`config.mk`:
```
export PLATFORM = ihp-sg13g2
export DESIGN_NAME = spi_crc_master
export DESIGN_NICKNAME = d
export VERILOG_FILES = /design/src/rtl/spi_crc_master.sv
export SDC_FILE = /design/constraint.sdc
export NUM_CORES = 1
export LEC_CHECK = 0
export ABC_CLOCK_PERIOD_IN_PS = 2000
export BUFFER_PORTS_ARGS = -buffer_cell sg13g2_buf_2
export CORE_MARGIN = 20
export CORE_UTILIZATION = 50
export CTS_CLUSTER_SIZE = 6
export DETAILED_ROUTE_END_ITERATION = 8
export GPL_ROUTABILITY_DRIVEN = 0
export GPL_TIMING_DRIVEN = 0
export PLACE_DENSITY = 0.77
export SLEW_MARGIN = 40
export SYNTH_ARGS = -nofsm -noshare
export SYNTH_HDL_FRONTEND = slang
export SYNTH_SLANG_ARGS = --single-unit
```
`constraint.sdc`:
```
create_clock -name clk -period 2 [get_ports clk]
set_input_delay 0.2 -clock clk [delete_from_list [all_inputs] [get_ports clk]]
set_output_delay 0.2 -clock clk [all_outputs]
set_load 0.005 [all_outputs]
```
`src/rtl/spi_crc_master.sv`:
```
// SPI initiator for the 24-bit payload + CRC-8 trailer frame (mosi launched on sck rise, miso sampled on sck fall).
// Define SPI_MASTER_CRC_EN for the 32-bit frame with CRC; undefined gives a plain 24-bit frame.
module spi_crc_master #(
    parameter int unsigned CLK_DIV  = 4
`ifdef SPI_MASTER_CRC_EN
    ,
    parameter logic [7:0]  CRC_POLY = 8'h1D,
    parameter logic [7:0]  CRC_INIT = 8'hFF
`endif
) (
    input  logic        clk,
    input  logic        rst,
    input  logic        start,
    input  logic [23:0] tx_data,
    output logic        busy,
    output logic        done,
    output logic [23:0] rx_data,
    output logic [7:0]  rx_crc,
    output logic        crc_err,
    output logic        sck,
    output logic        csn,
    output logic        mosi,
    input  logic        miso
);

`ifdef SPI_MASTER_CRC_EN
    localparam int unsigned NBITS = 32;
`else
    localparam int unsigned NBITS = 24;
`endif
    localparam int unsigned   DW         = (CLK_DIV > 1) ? $clog2(CLK_DIV) : 1;
    localparam logic [DW-1:0] DIV_RELOAD = DW'(CLK_DIV - 1);
    localparam logic [5:0]    LAST_BIT   = 6'(NBITS - 1);

    typedef enum logic [2:0] {IDLE, SETUP, SHIFT, HOLD, GAP} state_t;

    state_t             state_q, state_d;
    logic [DW-1:0]      div_q, div_d;
    logic [5:0]         bit_q, bit_d;
    logic               sck_q, sck_d;
    logic               csn_q, csn_d;
    logic               mosi_q, mosi_d;
    logic               done_q, done_d;
    logic [22:0]        tx_sh_q, tx_sh_d;
    logic [NBITS-1:0]   rx_sh_q, rx_sh_d;
    logic [23:0]        rx_data_q, rx_data_d;
    logic               tick;

`ifdef SPI_MASTER_CRC_EN
    logic [7:0] tx_crc_q, tx_crc_d;
    logic [7:0] rx_calc_q, rx_calc_d;
    logic [7:0] rx_crc_q, rx_crc_d;
    logic       crc_err_q, crc_err_d;

    function automatic logic [7:0] crc8_step(input logic [7:0] c, input logic b);
        return {c[6:0], 1'b0} ^ ((c[7] ^ b) ? CRC_POLY : 8'h00);
    endfunction
`endif

    assign tick = (div_q == '0);

    always_comb begin
        state_d   = state_q;
        div_d     = div_q;
        bit_d     = bit_q;
        sck_d     = sck_q;
        csn_d     = csn_q;
        mosi_d    = mosi_q;
        done_d    = 1'b0;
        tx_sh_d   = tx_sh_q;
        rx_sh_d   = rx_sh_q;
        rx_data_d = rx_data_q;
`ifdef SPI_MASTER_CRC_EN
        tx_crc_d  = tx_crc_q;
        rx_calc_d = rx_calc_q;
        rx_crc_d  = rx_crc_q;
        crc_err_d = crc_err_q;
`endif

        if (state_q != IDLE) begin
            div_d = tick ? DIV_RELOAD : div_q - 1'b1;
        end

        case (state_q)
            IDLE: begin
                if (start) begin
                    state_d = SETUP;
                    div_d   = DIV_RELOAD;
                    bit_d   = '0;
                    csn_d   = 1'b0;
                    mosi_d  = tx_data[23];
                    tx_sh_d = tx_data[22:0];
`ifdef SPI_MASTER_CRC_EN
                    tx_crc_d  = CRC_INIT;
                    rx_calc_d = CRC_INIT;
`endif
                end
            end
            SETUP: begin
                if (tick) begin
                    state_d = SHIFT;
                    sck_d   = 1'b1;
                end
            end
            SHIFT: begin
                if (tick) begin
                    if (sck_q) begin
                        sck_d   = 1'b0;
                        rx_sh_d = {rx_sh_q[NBITS-2:0], miso};
                        bit_d   = bit_q + 6'd1;
`ifdef SPI_MASTER_CRC_EN
                        // Both CRCs advance on the fall so mosi_q still holds the bit just sent
                        if (bit_q < 6'd24) begin
                            tx_crc_d  = crc8_step(tx_crc_q, mosi_q);
                            rx_calc_d = crc8_step(rx_calc_q, miso);
                        end
`endif
                        if (bit_q == LAST_BIT) begin
                            state_d = HOLD;
                        end
                    end else begin
                        sck_d = 1'b1;
`ifdef SPI_MASTER_CRC_EN
                        if (bit_q >= 6'd24) begin
                            mosi_d   = tx_crc_q[7];
                            tx_crc_d = {tx_crc_q[6:0], 1'b0};
                        end else
`endif
                        begin
                            mosi_d  = tx_sh_q[22];
                            tx_sh_d = {tx_sh_q[21:0], 1'b0};
                        end
                    end
                end
            end
            HOLD: begin
                if (tick) begin
                    state_d   = GAP;
                    csn_d     = 1'b1;
                    mosi_d    = 1'b0;
                    done_d    = 1'b1;
                    rx_data_d = rx_sh_q[NBITS-1 -: 24];
`ifdef SPI_MASTER_CRC_EN
                    rx_crc_d  = rx_sh_q[7:0];
                    crc_err_d = (rx_calc_q != rx_sh_q[7:0]);
`endif
                end
            end
            GAP: begin
                if (tick) begin
                    state_d = IDLE;
                end
            end
            default: state_d = IDLE;
        endcase
    end

    always_ff @(posedge clk or posedge rst) begin
        if (rst) begin
            state_q   <= IDLE;
            div_q     <= '0;
            bit_q     <= '0;
            sck_q     <= 1'b0;
            csn_q     <= 1'b1;
            mosi_q    <= 1'b0;
            done_q    <= 1'b0;
            tx_sh_q   <= '0;
            rx_sh_q   <= '0;
            rx_data_q <= '0;
`ifdef SPI_MASTER_CRC_EN
            tx_crc_q  <= '0;
            rx_calc_q <= '0;
            rx_crc_q  <= '0;
            crc_err_q <= 1'b0;
`endif
        end else begin
            state_q   <= state_d;
            div_q     <= div_d;
            bit_q     <= bit_d;
            sck_q     <= sck_d;
            csn_q     <= csn_d;
            mosi_q    <= mosi_d;
            done_q    <= done_d;
            tx_sh_q   <= tx_sh_d;
            rx_sh_q   <= rx_sh_d;
            rx_data_q <= rx_data_d;
`ifdef SPI_MASTER_CRC_EN
            tx_crc_q  <= tx_crc_d;
            rx_calc_q <= rx_calc_d;
            rx_crc_q  <= rx_crc_d;
            crc_err_q <= crc_err_d;
`endif
        end
    end

    assign busy    = (state_q != IDLE);
    assign done    = done_q;
    assign sck     = sck_q;
    assign csn     = csn_q;
    assign mosi    = mosi_q;
    assign rx_data = rx_data_q;
`ifdef SPI_MASTER_CRC_EN
    assign rx_crc  = rx_crc_q;
    assign crc_err = crc_err_q;
`else
    assign rx_crc  = '0;
    assign crc_err = 1'b0;
`endif

endmodule

```
==> impl_metrics.tcl, run 1 <==
set metrics [dict create \
    placed_cells 385 \
    cts_max_level 4 \
    min_period_over_period_pct 85.9 \
    clock_latency_on_the_worst_skew_pair_ns 0.34 \
    nWellTaps 0 \
    cts-root-to-sink-buffers 2 \
    antenna_violating_nets_post_route 0 \
    r2r_start "state_q[0]" \
    worst-slew-pin-transition_ns 0.315 \
    power.share.sequential_pct 57.0 \
    synth.mux.area_fraction_pct 24.8 \
    cellPowerDensity_nw_per_um2 640 \
    wl_per_cell_um 27.9 \
    global_route.overflow_total 0 \
    crit_fanout 8 \
    power.internal_mw 4.20 \
    post_cts_hold_buffer_count 0 \
    grt_antenna_before_repair 0 \
    ys_warn_count 1 \
    cts_setup_buffers 0 \
    post-synth-top-count-cell "sg13g2_mux2_1" \
    power.share.combinational_pct 23.0 \
    power.switching_mw 1.13 \
    ir_drop_v 0.00737 \
    first_iter_violations 92 \
    clock_tree.root_cell "sg13g2_buf_4" \
    min_period_ns 1.72 \
    worst_setup_path_start_kind "register" \
    status "finished, violations left" \
    synth.yosys.seq_area_share_pct 59.2 \
    fraction_of_layout_instances_using_a_drive_strength_above_1_pct 22.3 \
    grt_first_pass_wirelength_um 18400 \
    hold_viol_final 0 \
    tritoncts "built" \
    critical_path.endpoint_type "register" \
    grt_start_max_net_pins 17 \
    postRouteWirelength_um 11500 \
    num_vias 2472 \
    height_of_the_die_um 159 \
    yosys.area.top_type_share_pct 59.2 \
    grt_pass1_vias 2714 \
    post_layout_nonfiller_instances 412 \
    max_fanout_violation_count 1 \
    yosysTopAreaCell "sg13g2_dfrbpq_1" \
    clk_slew_on_worst_s_h_paths_ns 0.04 \
    unrepaired_setup_endpoints_after_global_routing "false" \
    critical_path.most_common_cell "sg13g2_buf_1" \
    signed_area_change_from_the_synthesized_netlist_to_the_final_layout_pct 17.1 \
    clock_share_of_power_pct 19.9 \
    main_synth_ff_type "sg13g2_dfrbpq_1" \
    timing.setup.critical_path_class "reg -> reg" \
    ctsResizeCount 0 \
    r2r.worst_path.cells 9 \
    max_cap_violations 0 \
    worst_skew_ns 0.00495 \
    io_buffer_count 56 \
    post_synth_most_frequent_cells "sg13g2_mux2_1, sg13g2_dfrbpq_1, sg13g2_o21ai_1" \
    ys_types 31 \
    slowest_stage "sg13g2_buf_1" \
    synth_compound_area_share_pct 3.31 \
    worst_slew_margin_rel_pct 87.5 \
    die_area_um2 25400 \
    critical_path.reg2reg.endpoint "rx_data[11]" \
    final_net_count 432 \
    hold_class "in -> reg" \
    floorplan.rows 30 \
    critPathLaunch "state_q[0]" \
    core_area_um2 13500 \
    netlist_top_cells_area "sg13g2_dfrbpq_1, sg13g2_mux2_1, sg13g2_o21ai_1, sg13g2_buf_8, sg13g2_buf_1" \
    end_of_flow_core_utilization_pct 61.7 \
    power.leakage_nw 380 \
    synthCells 293 \
    final-setup-viol-count 0 \
    synth_area_um2 7120 \
    gr-usage-all-layers_pct 6.42 \
    floorplan.io_pins 66 \
    cp_data_required_time_ns 2.21 \
    violations "max-fanout violations" \
    worstPathCellList "buf_4 -> buf_1 -> inv_1 -> nor3_1 -> buf_4 -> buf_1 -> buf_8 -> buf_1 -> mux2_1" \
    report.final.slew_viol_count 0 \
    detailedRoute.firstPassIterationCount 4 \
    cpPeakStageDelay_ns 0.25 \
    drt-vias-per-instance 6.00 \
    power_switching_share_pct 21.1 \
    tritoncts.num_buffers 17 \
    dominant_combinational_cell_family_by_area_after_synthesis "multiplexers" \
    insertedDiodeCount 0 \
    reg2reg_setup_slack_ns 0.28 \
    initial_core_util_pct 52.7 \
    die_width_um 159 \
    setup.worst_path.end "rx_data[11]" \
    simple_gate_fraction_of_synth_area_pct 6.78 \
    place_hpwl_um 8660 \
    max_freq_mhz 582 \
    yosys.area_share.xor_xnor_pct 0 \
    clkSinkCount 86 \
    synth.avg_cell_area_um2 24.3 \
    worstPathArrival_ns 1.93 \
    drc_errors 0 \
    yosys_register_bits 86 \
]
==> layout make-up <==
type | count | area [um^2]
fill | 659 | 5170
sequential | 86 | 4210
multi-input combinational | 172 | 2480
timing repair buffer | 84 | 711
clock buffer | 17 | 392
buffer | 25 | 363
tie | 9 | 65.3
clock inverter | 10 | 54.4
inverter | 9 | 49.0
==> how the worst min path moves through the flow <==
stage | from | to | slack, ns | depth (start not counted)
5_1_grt | tx_data[0] | tx_sh_q[0] | 0.04 | 3
2_1_floorplan | tx_sh_q[0] | tx_sh_q[0] | 0.28 | 2
3_5_place_dp | tx_sh_q[0] | tx_sh_q[0] | 0.30 | 2
6_report | tx_data[0] | tx_sh_q[0] | 0.04 | 3
4_1_cts | tx_data[0] | tx_sh_q[0] | 0.03 | 3
3_3_place_gp | tx_sh_q[0] | tx_sh_q[0] | 0.29 | 2
==> placed cells by master (no fill, tap or decap), drive strengths merged <==
master | Yosys | routed
nor2 | 3 | 3
mux2 | 97 | 97
tielo | 1 | 9
nor4 | 1 | 1
or3 | 3 | 3
buf | 25 | 126
nand3 | 10 | 10
nand2b | 4 | 4
nand2 | 8 | 8
or2 | 3 | 3
inv | 9 | 19
nand4 | 3 | 3
nand3b | 3 | 3
o21ai | 16 | 16
nor2b | 1 | 1
dfrbpq | 86 | 86
a21o | 1 | 1
nor3 | 5 | 5
and2 | 5 | 5
or4 | 1 | 1
a21oi | 8 | 8
==> worst max-delay path: cells and delay by family (launching register included) <==
kind / cells / cell delay [ns]
mux: 1 / 0.22
flops: 1 / 0.18
buf+inv: 7 / 1.09
simple gates: 1 / 0.13
==> cell families after synthesis <==
| logic type | after synthesis |
|---|---|
| buf+inv | 34 |
| compound gates | 25 |
| mux | 97 |
| simple gates | 50 |
| other cells | 1 |
| flops | 86 |
==> through the flow <==
stage | total power [mW] | hold slack (ns) | instance area [um^2] | worst slack (ns) | TNS, ns
2_1_floorplan | 3.98 | 0.277 | 7170 | 0.104 | 0
3_3_place_gp | 4.22 | 0.290 | 7680 | -0.463 | -38.84
3_5_place_dp | 4.30 | 0.295 | 7890 | 0.289 | 0
4_1_cts | 5.36 | 0.0312 | 8330 | 0.271 | 0
5_1_grt | 5.57 | 0.0356 | 8330 | 0.166 | 0
6_report | 5.33 | 0.0395 | 8330 | 0.281 | 0
==> power groups by stage <==
| stage | clock, mW | combinational, mW | sequential [mW] |
|---|---|---|---|
| floorplan | 0 | 0.954 | 3.03 |
| global placement | 0 | 1.15 | 3.07 |
| detailed placement | 0 | 1.23 | 3.06 |
| CTS | 1.08 | 1.24 | 3.04 |
| global route | 1.15 | 1.34 | 3.07 |
| finish | 1.06 | 1.23 | 3.04 |
==> routing by layer <==
| layer | up-vias | track usage [%] | wire (um) |
|---|---|---|---|
| Metal5 | - | 0 | 0 |
| Metal4 | 0 | 0 | 73 |
| Metal3 | 20 | 10.1 | 4990 |
| Metal2 | 1130 | 16.4 | 6440 |
| Metal1 | 1322 | - | - |
==> state kept, by name, summed over array words and instances, names as in the netlist <==
| register | flops |
|---|---|
| bit_q | 6 |
| csn | 1 |
| div_q | 2 |
| done | 1 |
| mosi | 1 |
| rx_data | 24 |
| rx_sh_q | 24 |
| sck | 1 |
| state_q | 3 |
| tx_sh_q | 23 |
(Power assumes the default switching activity.)
==> run 2, diff against run 1 <==
--- a/config.mk
+++ b/config.mk
@@ -5,6 +5,7 @@
 export SDC_FILE = /design/constraint.sdc
 export NUM_CORES = 1
 export LEC_CHECK = 0
+export ABC_AREA = 1
 export ABC_CLOCK_PERIOD_IN_PS = 2000
 export BUFFER_PORTS_ARGS = -buffer_cell sg13g2_buf_2
 export CORE_MARGIN = 20
==> impl_metrics.tcl, run 2 <==
set metrics [dict create \
    antenna_violating_nets_post_route 0 \
    yosys.area.top_type_share_pct 59.7 \
    hold_class "in -> reg" \
    max_freq_mhz 649 \
    final_common_cell "sg13g2_nand2_1" \
    grt_start_max_net_pins 17 \
    grt_pass1_vias 3184 \
    worst_slew_margin_rel_pct 90.3 \
    floorplan.io_pins 66 \
    final-setup-viol-count 0 \
    synth_area_um2 7060 \
    synth.yosys.seq_area_share_pct 59.7 \
    floorplan.rows 30 \
    min_period_ns 1.54 \
    clkSinkCount 86 \
    height_of_the_die_um 159 \
    power.leakage_nw 367 \
    tritoncts "built" \
    post_layout_nonfiller_instances 569 \
    end_of_flow_core_utilization_pct 61.9 \
    signed_area_change_from_the_synthesized_netlist_to_the_final_layout_pct 17.8 \
    worst_setup_path_start_kind "register" \
    worst_skew_ns 0.00543 \
    post-synth-top-count-cell "sg13g2_nand2_1" \
    placed_cells 542 \
    power.switching_mw 1.40 \
    postRouteWirelength_um 12100 \
    ir_drop_v 0.00787 \
    cp_data_required_time_ns 2.19 \
    final_design_area_no_fill_um2 8320 \
    final_net_count 589 \
    power.internal_mw 4.07 \
    ys_warn_count 1 \
    cts_max_level 4 \
    grt_antenna_before_repair 0 \
    cts-root-to-sink-buffers 2 \
    num_vias 3109 \
    initial_core_util_pct 52.5 \
    synth.avg_cell_area_um2 15.9 \
    die_width_um 159 \
    nWellTaps 0 \
    grt_first_pass_wirelength_um 19800 \
    timing.hold.ws_ns 0.0424 \
    power_switching_share_pct 25.7 \
    worst-slew-pin-transition_ns 0.243 \
    gr-usage-all-layers_pct 6.79 \
    place_hpwl_um 9590 \
    die_area_um2 25200 \
    clock_latency_on_the_worst_skew_pair_ns 0.33 \
    fin_total_pwr_mw 5.47 \
    placed_cell_area_um2 7870 \
    crit_fanout 8 \
    worstPathArrival_ns 1.73 \
    drt-vias-per-instance 5.46 \
    max_fanout_violation_count 1 \
    yosysTopAreaCell "sg13g2_dfrbpq_1" \
    fraction_of_layout_instances_using_a_drive_strength_above_1_pct 16.3 \
    post_cts_hold_buffer_count 0 \
    violations "max-fanout violations" \
    synthCells 444 \
    hold_viol_final 0 \
    status "finished, violations left" \
    report.final.slew_viol_count 0 \
    ctsResizeCount 0 \
    core_area_um2 13400 \
    clk_slew_on_worst_s_h_paths_ns 0.03 \
    detailedRoute.firstPassIterationCount 4 \
    main_synth_ff_type "sg13g2_dfrbpq_1" \
    yosys_register_bits 86 \
    unrepaired_setup_endpoints_after_global_routing "false" \
    wl_per_cell_um 21.3 \
    most-common-layout-cells "sg13g2_nand2_1, sg13g2_o21ai_1, sg13g2_dfrbpq_1" \
    drc_errors 0 \
    min_period_over_period_pct 77.0 \
    power.share.sequential_pct 54.9 \
    netlist_top_cells_area "sg13g2_dfrbpq_1, sg13g2_o21ai_1, sg13g2_nand2_1, sg13g2_inv_1, sg13g2_buf_1" \
    clock_tree.root_cell "sg13g2_buf_4" \
    tritoncts.num_buffers 17 \
    cts_setup_buffers 0 \
    cellPowerDensity_nw_per_um2 658 \
    critical_path.endpoint_type "register" \
    power.share.combinational_pct 25.9 \
    clock_share_of_power_pct 19.2 \
    global_route.overflow_total 0 \
    io_buffer_count 56 \
    max_cap_violations 0 \
    insertedDiodeCount 0 \
    post_synth_most_frequent_cells "sg13g2_nand2_1, sg13g2_o21ai_1, sg13g2_dfrbpq_1" \
    ys_types 20 \
    timing.setup.critical_path_class "reg -> reg" \
    first_iter_violations 145 \
]
## run 2: final timing paths
check	start	endpoint	slack (ns)	depth (start not counted)
worst max register to register	state_q[2]	tx_sh_q[15]	0.46	9
worst max-delay path	state_q[2]	tx_sh_q[15]	0.46	9
worst min register to register	rx_data[11]	rx_data[11]	0.29	2
worst min-delay path	miso	rx_sh_q[0]	0.04	3
max in group asynchronous	rst	rx_data[13]	1.12	5
min in group asynchronous	rst	bit_q[5]	0.31	3
## run 2: kinds of logic after synthesis
family	Yosys count	share of synthesized area [%]
muxes	1	0.257
other	1	0.103
DFF	86	59.7
AOI/OAI and AO/OA	107	13.7
xor gates and xnor gates	1	0.206
and+or+nand+nor	154	16.7
buffers and inverters	94	9.35
## run 2: routing by layer
| metal | track usage [%] | wire length (um) |
|---|---|---|
| Metal5 | 0 | 4 |
| Metal4 | 0 | 196 |
| Metal3 | 11.1 | 5460 |
| Metal2 | 16.7 | 6450 |
## run 2: power groups by stage
stage | sequential (mW) | clock [mW] | combinational (mW)
after floorplan | 3.01 | 0 | 1.01
after global routing | 3.02 | 1.14 | 1.60
after global placement | 3.03 | 0 | 1.29
after detailed placement | 3.03 | 0 | 1.41
final | 3.00 | 1.05 | 1.42
after CTS | 3.01 | 1.07 | 1.42
## run 2: through the flow
| stage | setup WS [ns] | TNS, ns |
|---|---|---|
| global route | 0.328 | 0 |
| floorplan | 0.104 | 0 |
| detailed placement | 0.466 | 0 |
| global placement | -0.460 | -38.21 |
| finish | 0.460 | 0 |
| CTS | 0.458 | 0 |
## run 2: area by class of cell
class / instances / area, um^2
sequential: 86 / 4210
multi-input combinational: 263 / 2180
buffer: 30 / 312
fill: 696 / 5130
inverter: 64 / 348
timing repair buffer: 90 / 755
clock inverter: 10 / 54.4
tie: 9 / 65.3
clock buffer: 17 / 392
## run 2: critical path, stage by stage, from the launching register on
cell	delay, ns
sg13g2_dfrbpq_1	0.23
sg13g2_nor2_2	0.16
sg13g2_o21ai_1	0.16
sg13g2_nor3_2	0.10
sg13g2_buf_4	0.12
sg13g2_buf_1	0.21
sg13g2_buf_8	0.14
sg13g2_buf_1	0.15
sg13g2_nand2_1	0.08
sg13g2_o21ai_1	0.05
==> run 3, diff against run 2 <==
--- a/config.mk
+++ b/config.mk
@@ -6,7 +6,7 @@
 export NUM_CORES = 1
 export LEC_CHECK = 0
 export ABC_AREA = 1
-export ABC_CLOCK_PERIOD_IN_PS = 2000
+export ABC_CLOCK_PERIOD_IN_PS = 1200
 export BUFFER_PORTS_ARGS = -buffer_cell sg13g2_buf_2
 export CORE_MARGIN = 20
 export CORE_UTILIZATION = 50
==> constraint.sdc (replaced) <==
create_clock -name clk -period 1.2 [get_ports clk]
set_input_delay 0.12 -clock clk [delete_from_list [all_inputs] [get_ports clk]]
set_output_delay 0.12 -clock clk [all_outputs]
set_load 0.005 [all_outputs]
==> impl_metrics.tcl, run 3 (synthesis gave the netlist of run 2 again) <==
set metrics [dict create \
    status "finished, violations left" \
    violations "max-fanout violations" \
    drt-vias-per-instance 5.55 \
    grt-busiest-layer "Metal2" \
    drc_errors 0 \
    worst_setup_path_start_kind "register" \
    core_area_um2 13400 \
    max_cap_violations 0 \
    first_iter_violations 181 \
    clkSinkCount 86 \
    timing.setup.critical_path_class "reg -> reg" \
    final_critical_path_setup_slack_ns 0.0480 \
    power.internal_mw 7.50 \
    gr-usage-all-layers_pct 6.86 \
    min_period_ns 1.15 \
    dpl_worst_slack_ns -0.319 \
    ir_drop_v 0.0182 \
    antenna_violating_nets_post_route 0 \
    tritoncts.num_buffers 17 \
    io_buffer_count 56 \
    fin_tns_setup_ns 0 \
    cts_max_level 4 \
    insertedDiodeCount 0 \
    final_net_count 600 \
    place_hpwl_um 9810 \
    worst_skew_ns 0.00196 \
    clk_slew_on_worst_s_h_paths_ns 0.03 \
    grt_first_pass_wirelength_um 20200 \
    most-common-layout-cells "sg13g2_nand2_1, sg13g2_o21ai_1, sg13g2_dfrbpq_1" \
    hold_viol_final 0 \
    groute.layer.metal3.usage_pct 11.0 \
    clock_latency_on_the_worst_skew_pair_ns 0.33 \
    worstPathArrival_ns 1.36 \
    min_period_over_period_pct 96.0 \
    critical_path.endpoint_type "register" \
    worst-slew-pin-transition_ns 0.241 \
    clock_share_of_power_pct 17.5 \
    floorplan.io_pins 66 \
    power.share.sequential_pct 50.1 \
    grt_antenna_before_repair 0 \
    power.leakage_nw 353 \
    grt_pass1_vias 3335 \
    report.final.slew_viol_count 0 \
    cellPowerDensity_nw_per_um2 1140 \
    hold_class "in -> reg" \
    worst_slew_margin_rel_pct 90.4 \
    max_fanout_violation_count 1 \
    fraction_of_layout_instances_using_a_drive_strength_above_1_pct 20.2 \
    grt_start_max_net_pins 17 \
    grt.metal2_usage_pct 17.1 \
    end_of_flow_core_utilization_pct 65.4 \
    cp_data_required_time_ns 1.40 \
    final.fill_count 645 \
    die_area_um2 25200 \
    max_freq_mhz 868 \
    signed_area_change_from_the_synthesized_netlist_to_the_final_layout_pct 24.5 \
    crit_fanout 8 \
    unrepaired_setup_endpoints_after_global_routing "true" \
    die_width_um 159 \
    fin_total_pwr_mw 10.0 \
    detailedRoute.firstPassIterationCount 4 \
    metal4_usage_pct 0 \
    power.share.combinational_pct 32.4 \
    initial_core_util_pct 52.5 \
    power_switching_share_pct 25.2 \
    power.switching_mw 2.53 \
    wl_per_cell_um 22.4 \
    postRouteWirelength_um 13000 \
    tritoncts "built" \
    floorplan.rows 30 \
    num_vias 3220 \
    cts-root-to-sink-buffers 2 \
    final-setup-viol-count 0 \
    clock_tree.root_cell "sg13g2_buf_4" \
    global_route.overflow_total 0 \
    final_common_cell "sg13g2_nand2_1" \
    nWellTaps 0 \
    height_of_the_die_um 159 \
]
## run 3: worst paths after layout
| path | from | to | slack (ns) | depth (start not counted) |
|---|---|---|---|---|
| min in group asynchronous | rst | tx_sh_q[22] | 0.18 | 3 |
| min | tx_data[0] | tx_sh_q[0] | 0.02 | 4 |
| max reg2reg | state_q[0] | tx_sh_q[2] | 0.05 | 9 |
| max in group asynchronous | rst | tx_sh_q[8] | 0.45 | 5 |
| min reg2reg | rx_data[22] | rx_data[22] | 0.29 | 2 |
| max | state_q[0] | tx_sh_q[2] | 0.05 | 9 |
## run 3: power by group through the flow
stage | Clock [mW] | Sequential [mW] | Combinational [mW]
final | 1.75 | 5.03 | 3.25
after global routing | 1.89 | 5.06 | 3.55
after CTS | 1.78 | 5.02 | 2.52
after detailed placement | 0 | 5.05 | 2.37
after global placement | 0 | 5.04 | 2.15
after floorplan | 0 | 5.00 | 1.68
## run 3: layout make-up
type                       instances  area (um^2)  area share [%]
clock inverter                    10         54.4           0.619
sequential                        86         4220            48.0
multi-input combinational        263         2200            25.0
clock buffer                      17          392            4.46
tie                                9         65.3           0.743
timing repair buffer             101         1120            12.7
buffer                            30          394            4.48
inverter                          64          350            3.98
## run 3: what timing repair did
action,CTS,global route
hold buffers,2,0
setup buffers,6,3
setup endpoints to repair,45,43
pin swaps,5,14
endpoints found under the hold margin,2,0
gates resized for setup,18,34
## run 3: stage by stage
step / cell area (um^2) / hold WS, ns / cells
final: 8790 / 0.0189 / 580
after global routing: 8790 / 0.00449 / 580
after CTS: 8440 / 0.0102 / 577
after detailed placement: 7870 / 0.280 / 542
after global placement: 7630 / 0.273 / 508
after floorplan: 7120 / 0.219 / 452
## run 3: worst max-delay path, stage by stage, from the launching register on
cell and delay (ns):
sg13g2_dfrbpq_2 0.20, sg13g2_nor2_2 0.12, sg13g2_nand2_2 0.14, sg13g2_nor2_2 0.10, sg13g2_nor3_2 0.04, sg13g2_buf_4 0.10, sg13g2_buf_16 0.08, sg13g2_buf_8 0.07
sg13g2_buf_4 0.09, sg13g2_o21ai_1 0.09
## run 3: routing by layer
layer	wire (um)	vias up
Metal1	-	1719
Metal4	236	0
Metal3	5670	41
Metal5	0	-
Metal2	7080	1460
